<file path="config.mk">
export PLATFORM = asap7
export DESIGN_NAME = branch_predictor
export DESIGN_NICKNAME = d
export VERILOG_FILES = /design/src/rtl/riscv_pkg.sv /design/src/rtl/bp_sat_counter2.sv /design/src/rtl/branch_predictor.sv
export SDC_FILE = /design/constraint.sdc
export NUM_CORES = 2
export LEC_CHECK = 0
export BUFFER_PORTS_ARGS = -buffer_cell BUFx4_ASAP7_75t_R
export CAP_MARGIN = 20
export CELL_PAD_IN_SITES_DETAIL_PLACEMENT = 1
export CELL_PAD_IN_SITES_GLOBAL_PLACEMENT = 2
export CORE_ASPECT_RATIO = 1.5
export CORE_MARGIN = 1.5
export CORE_UTILIZATION = 30
export CORNER = BC
export DETAILED_ROUTE_END_ITERATION = 12
export HOLD_SLACK_MARGIN = 3.0
export PLACE_DENSITY = 0.61
export SETUP_SLACK_MARGIN = 2.0
export SLEW_MARGIN = 25
export SYNTH_ARGS = -nofsm -noshare
export SYNTH_HDL_FRONTEND = slang
export SYNTH_SLANG_ARGS = --single-unit
</file>
<file path="constraint.sdc">
# times in ps, capacitances in fF
create_clock -name clk -period 400 [get_ports clk]
set_input_delay 40 -clock clk [delete_from_list [all_inputs] [get_ports clk]]
set_output_delay 40 -clock clk [all_outputs]
set_load 0.5 [all_outputs]
</file>
<file path="src/rtl/riscv_pkg.sv">
// Shared RV32I definitions used by the fetch-side branch predictor:
// 2-bit counter encodings, branch funct3 codes and the sequential PC step.
package riscv_pkg;

    typedef enum logic [1:0] {
        CTR_SN = 2'b00,
        CTR_WN = 2'b01,
        CTR_WT = 2'b10,
        CTR_ST = 2'b11
    } ctr_e;

    localparam logic [2:0] F3_BEQ  = 3'b000;
    localparam logic [2:0] F3_BNE  = 3'b001;
    localparam logic [2:0] F3_BLT  = 3'b100;
    localparam logic [2:0] F3_BGE  = 3'b101;
    localparam logic [2:0] F3_BLTU = 3'b110;
    localparam logic [2:0] F3_BGEU = 3'b111;

    localparam logic [31:0] PC_STEP = 32'd4;

endpackage

</file>
<file path="src/rtl/bp_sat_counter2.sv">
// Next-state function of a 2-bit saturating up/down counter; it clamps at
// strongly-taken going up and at strongly-not-taken going down.
module bp_sat_counter2
    import riscv_pkg::*;
(
    input  ctr_e ctr,
    input  logic up,
    output ctr_e next
);

    // NOTE: every output of a combinational block gets a default first, so no path can infer a latch.
    always_comb begin
        next = ctr;
        unique case (ctr)
            CTR_SN: next = up ? CTR_WN : CTR_SN;
            CTR_WN: next = up ? CTR_WT : CTR_SN;
            CTR_WT: next = up ? CTR_ST : CTR_WN;
            CTR_ST: next = up ? CTR_ST : CTR_WT;
            default: next = ctr;
        endcase
    end

endmodule

</file>
<file path="src/rtl/branch_predictor.sv">
// Direct-mapped BTB with 2-bit saturating counters: zero-latency IF lookup,
// EX-stage training, misprediction/redirect generation and perf counters.
module branch_predictor
    import riscv_pkg::*;
#(
    parameter int IDX_W = 4
) (
    input  logic        clk,
    input  logic        rst_n,
    input  logic [31:0] if_pc,
    output logic        pred_taken,
    output logic [31:0] pred_target,
    input  logic        ex_valid,
    input  logic [31:0] ex_pc,
    input  logic        ex_taken,
    input  logic [31:0] ex_target,
    input  logic        ex_pred_taken,
    input  logic [31:0] ex_pred_target,
    output logic        mispredict,
    output logic [31:0] redirect_pc,
    output logic [31:0] branch_cnt,
    output logic [31:0] mispred_cnt
);

    localparam int TAG_W   = 30 - IDX_W;
    localparam int ENTRIES = 1 << IDX_W;

    logic             valid_q  [ENTRIES];
    logic [TAG_W-1:0] tag_q    [ENTRIES];
    logic [31:0]      target_q [ENTRIES];
    ctr_e             ctr_q    [ENTRIES];

    logic [IDX_W-1:0] if_idx;
    logic [TAG_W-1:0] if_tag;
    logic             if_hit;
    logic [IDX_W-1:0] ex_idx;
    logic [TAG_W-1:0] ex_tag;
    logic             ex_hit;
    ctr_e             ctr_next;

    // Instructions are word aligned, so the byte-offset bits carry no information.
    logic unused_pc_bits;
    assign unused_pc_bits = ^{if_pc[1:0], ex_pc[1:0]};

    assign if_idx = if_pc[IDX_W+1:2];
    assign if_tag = if_pc[31:IDX_W+2];
    assign if_hit = valid_q[if_idx] && (tag_q[if_idx] == if_tag);

    // The lookup reads the stored arrays directly: a same-cycle update is not bypassed.
    assign pred_taken  = if_hit && ctr_q[if_idx][1];
    assign pred_target = pred_taken ? target_q[if_idx] : 32'd0;

    assign ex_idx = ex_pc[IDX_W+1:2];
    assign ex_tag = ex_pc[31:IDX_W+2];
    assign ex_hit = valid_q[ex_idx] && (tag_q[ex_idx] == ex_tag);

    assign mispredict  = ex_valid && ((ex_taken != ex_pred_taken) ||
                                      (ex_taken && (ex_pred_target != ex_target)));
    assign redirect_pc = !ex_valid ? 32'd0 :
                         ex_taken  ? ex_target : ex_pc + PC_STEP;

    bp_sat_counter2 u_ctr (
        .ctr  (ctr_q[ex_idx]),
        .up   (ex_taken),
        .next (ctr_next)
    );

    // NOTE: the table is a flop array precisely so it can be cleared by the async reset; an SRAM could not be.
    always_ff @(posedge clk or negedge rst_n) begin
        if (!rst_n) begin
            for (int i = 0; i < ENTRIES; i++) begin
                valid_q[i]  <= 1'b0;
                tag_q[i]    <= '0;
                target_q[i] <= '0;
                ctr_q[i]    <= CTR_WN;
            end
        end else if (ex_valid) begin
            if (ex_hit) begin
                ctr_q[ex_idx] <= ctr_next;
                if (ex_taken) begin
                    target_q[ex_idx] <= ex_target;
                end
            end else if (ex_taken) begin
                valid_q[ex_idx]  <= 1'b1;
                tag_q[ex_idx]    <= ex_tag;
                target_q[ex_idx] <= ex_target;
                ctr_q[ex_idx]    <= CTR_WT;
            end
        end
    end

    // NOTE: sequential state uses non-blocking assignments so every flop samples pre-edge values.
    always_ff @(posedge clk or negedge rst_n) begin
        if (!rst_n) begin
            branch_cnt  <= '0;
            mispred_cnt <= '0;
        end else begin
            if (ex_valid && (branch_cnt != 32'hFFFF_FFFF)) begin
                branch_cnt <= branch_cnt + 32'd1;
            end
            if (mispredict && (mispred_cnt != 32'hFFFF_FFFF)) begin
                mispred_cnt <= mispred_cnt + 32'd1;
            end
        end
    end

endmodule
</file>
# Word level (Yosys, flattened, before mapping)
# Index checks and enable logic that the tools add are counted.
[op_classes] magnitude_cmp=3 n_eq_ne=9 bitwise_logic=7 add_sub_neg=3 n_mux=42 reduce_logical=14
[ops] operator="$bwmux 512" n=1
[ops] operator="$bwmux 416" n=1
[ops] operator="$mux 32" n=8
[ops] operator="$bmux 26 s4" n=2
[ops] operator="$mux 26" n=5
[ops] operator="$bmux 32 s4" n=1
[ops] operator="$demux 32 s4" n=1
[ops] operator="$demux 26 s4" n=1
[ops] operator="$add 32x1->32 const B" n=2
[ops] operator="$ne 32x32->1 const B" n=2
[ops] operator="$eq 26x26->1" n=2
[ops] operator="$add 32x3->32 const B" n=1
[ops] operator="$bwmux 32" n=1
[ops] operator="$ne 32x32->1" n=1
[ops] operator="$or 16x16->16" n=2
[ops] operator="$and 16x16->16" n=1
[ops] operator="$bmux 2 s4" n=2
[ops] operator="$not 16->16" n=1
[ops] operator="$mux 2" n=7
[ops] operator="$ge 5x5->1 const B" n=2
[ops] operator="$not 4->5" n=2
[ops] operator="$bmux 1 s4" n=2
[ops] operator="$demux 2 s4" n=1
[ops] operator="$logic_and 1x1->1" n=8
[ops] operator="13 further kinds" n=21
[word_totals] out_inout_bits=130 word_cells=144 in_bits=133 register_bits=1040

# Logic depth before layout (Yosys ltp)
[depth] depth_word=9 depth_mapped=17

# Hierarchy
# From an unflattened synthesis, not the netlist that was laid out.
[hier_totals] hier_cells=7054 area_unflattened_um2=935.497
[by_module_without_submodules] module="branch_predictor" cells_per_inst=7051 area_each_um2=935.176 n_inst=1 seq_area_each_um2=394.243
[by_module_without_submodules] module="bp_sat_counter2" cells_per_inst=3 area_each_um2=0.321 n_inst=1 seq_area_each_um2=0.000

# Worst setup path after synthesis
# OpenSTA, ideal clock, no wires.
[synth_timing] kind="input port to output port" start="input ex_pc[4]" end="output redirect_pc[31]" arrival_ps=371.3 stages=12 path_buffers=2 slack_ps=-11.3 cell_sequence="BUFx2 -> BUFx2 -> AND4x1 -> AND5x1 -> AND4x1 -> AND3x2 -> AND4x1 -> AND5x2 -> AND4x1 -> AND4x1 -> XNOR2x2 -> OA21x2"
[synth_via] elab_chain_cells=3
[synth_rtl] item="start: declaration" line_no="branch_predictor.sv:14" source="input logic [31:0] ex_pc,"
[synth_rtl] item="$add 32x3->32" line_no="branch_predictor.sv:60" source="ex_taken ? ex_target : ex_pc + PC_STEP;"
[synth_rtl] item="$mux 32" line_no="branch_predictor.sv:60"
[synth_rtl] item="$mux 32" line_no="branch_predictor.sv:59" source="assign redirect_pc = !ex_valid ? 32'd0 :"
[synth_rtl] item="end: declaration" line_no="branch_predictor.sv:20" source="output logic [31:0] redirect_pc,"
# No other way between the ends.

# Final worst setup path
[layout_timing] start="register tag_q[183] in the netlist's numbering" end="output pred_target[26]"
[layout_via] elab_chain_cells=7
[layout_rtl] item="start: declaration" line_no="branch_predictor.sv:29" source="logic [TAG_W-1:0] tag_q [ENTRIES];"
[layout_rtl] item="start signal: indexed assignment" line_no="branch_predictor.sv:85" source="tag_q[ex_idx] <= ex_tag;"
[layout_rtl] item="$bmux 26 s4" line_no="branch_predictor.sv:47" source="assign if_hit = valid_q[if_idx] && (tag_q[if_idx] == if_tag);"
[layout_rtl] item="$mux 26 (implied by the code) (2 in series)" line_no="branch_predictor.sv:47"
[layout_rtl] item="$eq 26x26->1" line_no="branch_predictor.sv:47"
[layout_rtl] item="$logic_and 1x1->1" line_no="branch_predictor.sv:47"
[layout_rtl] item="$logic_and 1x1->1" line_no="branch_predictor.sv:50" source="assign pred_taken = if_hit && ctr_q[if_idx][1];"
[layout_rtl] item="$mux 32" line_no="branch_predictor.sv:51" source="assign pred_target = pred_taken ? target_q[if_idx] : 32'd0;"
[layout_rtl] item="end: declaration" line_no="branch_predictor.sv:12" source="output logic [31:0] pred_target,"
# No other way between the ends. The select of a mux whose other input is x is not followed.

==> impl_metrics.py <==
metrics = {
    "synthesis": {
        "syn_area_per_cell_um2": 0.134,
        "synth-async-reset-ratio": 1.00,
        "ys_types": 42,
        "synth_cells": 6885,
        "ys_top_cells_by_area": "DFFASRHQNx1 43%, AO21x1 9.9%, OA211x2 8.2%",
        "synth_top_cell_by_area": "DFFASRHQNx1",
        "ys_warn_count": 1,
        "yosysTopAreaCellShare": 0.428,
        "synth_ff_type": "DFFASRHQNx1",
        "yosysSeqAreaShare": 0.428,
        "ys_ff_latch": 1040,
        "synth_area_um2": 921,
    },
    "worst_setup_path": {
        "crit_chain": "INVx1 -> OA211x2 -> OR3x1 -> OA211x2 -> OA21x2 -> OR3x1 -> OR5x1 -> NOR3x1 -> AND3x4 -> BUFx6f -> OA21x2 -> BUFx6f",
        "reg2reg_setup_slack_ps": -14,
        "cpPeakStageDelay_ps": 45,
        "start_kind": "flip-flop",
        "critPathMaxFanout": 6,
        "path_buf_inv": 3,
        "r2r_start": "tag_q[154]",
        "crit_type": "reg2out",
        "slowest_stage": "DFFASRHQNx1",
        "arrival_ps": 435,
        "reg2reg_to": "tag_q[306]",
        "critPathTopFamily": "simple AND/OR/NAND/NOR gates",
        "endpoint_kind": "output pin",
        "worstPathRequired_ps": 360,
        "reg2regPathDepth": 15,
    },
    "global_routing": {
        "grt.overflow.total": 0,
        "first_global_vias": 65600,
        "grt_first_pass_wirelength_mm": 48.9,
        "grt_start_max_net_pins": 127,
        "grtUsageTotal": 0.122,
    },
    "route": {
        "drtPass1Iterations": 4,
        "drc": 0,
        "drtAntennaViolNets": 0,
        "initialDrtViolationCount": 1664,
        "vias_per_cell": 8.34,
        "post_drt_wl_per_cell_um": 4.02,
        "drt-total-wl_mm": 36.5,
        "vias": 75600,
    },
    "sta": {
        "period_minus_slack_ps": 475,
        "rsz0062_at_grt": "yes",
        "setup_slack_ps": -75.4,
        "tns_ps": -2479,
        "report.final.slew_viol_count": 0,
        "whs_ps": 22.9,
        "hold_violations": 0,
        "finalCritPeriodShare": 1.19,
        "skew_ps": 14.5,
        "worst_pin_slew_ps": 258,
        "slew_headroom": 0.194,
        "max_freq_mhz": 2100,
        "setup_viol": 106,
    },
    "clocking": {
        "clock_latency_ps": 89,
        "cts_root_buffer": "BUFx16f",
        "htree_levels": 2,
        "cts_buffers": 57,
        "cts_tree": "built",
        "cts.sinks": 1040,
        "clk_path_buf_depth": 3,
        "path_clk_slew_ps": 17,
    },
    "power": {
        "p_seq_frac": 0.423,
        "cellInternalPower_mw": 9.19,
        "ir_worst_vdd_v": 0.00643,
        "leakage_nw": 604,
        "combPwrFrac": 0.301,
        "p_clk_frac": 0.275,
        "powerDensity_nw_per_um2": 12400,
        "p_switching_mw": 4.30,
        "switching_share": 0.319,
    },
    "floorplan": {
        "die-area_um2": 3420,
        "ios": 263,
        "fp-row-count": 250,
        "core_um2": 3050,
        "fp.dieW_um": 48.3,
        "die_h_um": 70.9,
        "start_util": 0.302,
    },
    "place": {
        "gp_congestion": 0.628,
        "port-buffer-count": 260,
        "dp_hpwl_mm": 25.6,
        "numPlacedInstances": 8742,
    },
    "layout": {
        "layout-drive-gt1-share": 0.266,
        "syn2layout_area_growth_pct": 18.2,
        "diodes": 0,
        "nNetsFinal": 8523,
        "fin_cells": 9064,
    },
    "flow_run": {
        "cap_violations": 0,
    },
    "min_path": {
        "hp-class": "in2async",
    },
    "outcome": {
        "status": "complete, but fails checks",
        "violations": "setup timing",
    },
}
[Yosys cell counts, types with 97 or more instances]
master / n
AND3x1: 158
AO21x1: 1045
AOI21x1: 443
BUFx2: 566
BUFx3: 97
DFFASRHQNx1: 1040
INVx1: 652
NAND2x1: 685
NOR2x1: 599
OA211x2: 650
OA21x2: 106
OR3x1: 333
XNOR2x2: 101
[state kept, by name (all words and copies together), names as in the netlist]
signal,count
mispred_cnt,32
branch_cnt,32
target_q,512
valid_q,16
ctr_q,32
tag_q,416
[placed cells by master (no fill, tap or decap), types with 223 or more instances in the layout]
| master | instances |
|---|---|
| BUFx3 | 411 |
| NOR2x1 | 599 |
| INVx1 | 647 |
| OA211x2 | 650 |
| TIEHIx1 | 1040 |
| AO21x1 | 1043 |
| AOI21x1 | 443 |
| NAND2x1 | 685 |
| DFFASRHQNx1 | 1040 |
| BUFx4 | 227 |
| OR3x1 | 333 |
| BUFx6f | 223 |
[through the flow]
| stage | cell area (µm²) | setup slack, ps | util | power (mW) |
|---|---|---|---|---|
| 5_1_grt | 1090 | -85.8 | 0.357 | 13.9 |
| 3_3_place_gp | 1030 | -60.7 | 0.337 | 9.71 |
| 3_5_place_dp | 1030 | -62.1 | 0.337 | 9.75 |
| 2_1_floorplan | 967 | 4.33 | - | 8.85 |
| 4_1_cts | 1070 | -86.2 | 0.352 | 13.5 |
| 6_report | 1090 | -75.4 | 0.357 | 13.5 |
[power groups by stage]
stage          combinational, mW  sequential [mW]  clock (mW)
3_3_place_gp                3.93             5.78           0
3_5_place_dp                3.96             5.80           0
6_report                    4.06             5.71        3.71
5_1_grt                     4.24             5.76        3.87
4_1_cts                     4.04             5.71        3.76
2_1_floorplan               3.16             5.70           0
[per-layer routing]
metal / share of wire / wire length [µm] / up-vias / track usage
M1: - / - / 25200 / -
M2: 0.36 / 13000 / 45900 / 0.259
M3: 0.54 / 19800 / 4019 / 0.280
M4: 0.070 / 2550 / 485 / 0.0217
M5: 0.032 / 1170 / 0 / 0.0255
M6: 0 / 0 / 0 / 0
M7: 0 / 0 / - / 0
[worst max-delay path by stage]
stage	startpoint	to	depth (start not counted)
2_1_floorplan	ex_pc[3]	redirect_pc[31]	13
3_3_place_gp	if_pc[4]	pred_target[30]	16
3_5_place_dp	if_pc[4]	pred_target[1]	16
4_1_cts	tag_q[183]	pred_target[26]	12
5_1_grt	tag_q[183]	pred_target[26]	12
6_report	tag_q[183]	pred_target[26]	12
[worst min-delay path, cell delays in order]
cell and delay (ps):
BUFx2 10, BUFx2 11, BUFx2 12, BUFx12 17, BUFx3 37
[final cells by class]
type	instances	area [µm²]
repair buffers	1080	122
clock inverters	21	2.65
flip-flops and latches	1040	394
inverters	653	28.7
well taps	626	18.3
fillers	17600	1960
multi-input cells	4518	450
tie cells	1040	45.5
clock buffers	86	28.4
[cell families (layout without fill, tap and decap cells)]
kind of cell,after synthesis,count (layout),share of synthesized area
buf+inv,1326,1840,0.0865
simple gates,2025,2025,0.197
fa+ha+maj,2,2,0.000285
other cells,1,1040,0.0000475
flops,1040,1040,0.428
compound gates,2374,2374,0.268
xor+xnor,117,117,0.0204
[repair_timing]
action,CTS,global route
pin swaps,13,26
setup buffers,16,36
endpoints found under the setup margin,63,273
gates cloned,3,21
endpoints found under the hold margin,1251,0
gates resized for setup,84,133
hold buffers,146,0
Power figures use the tool's default switching activity.
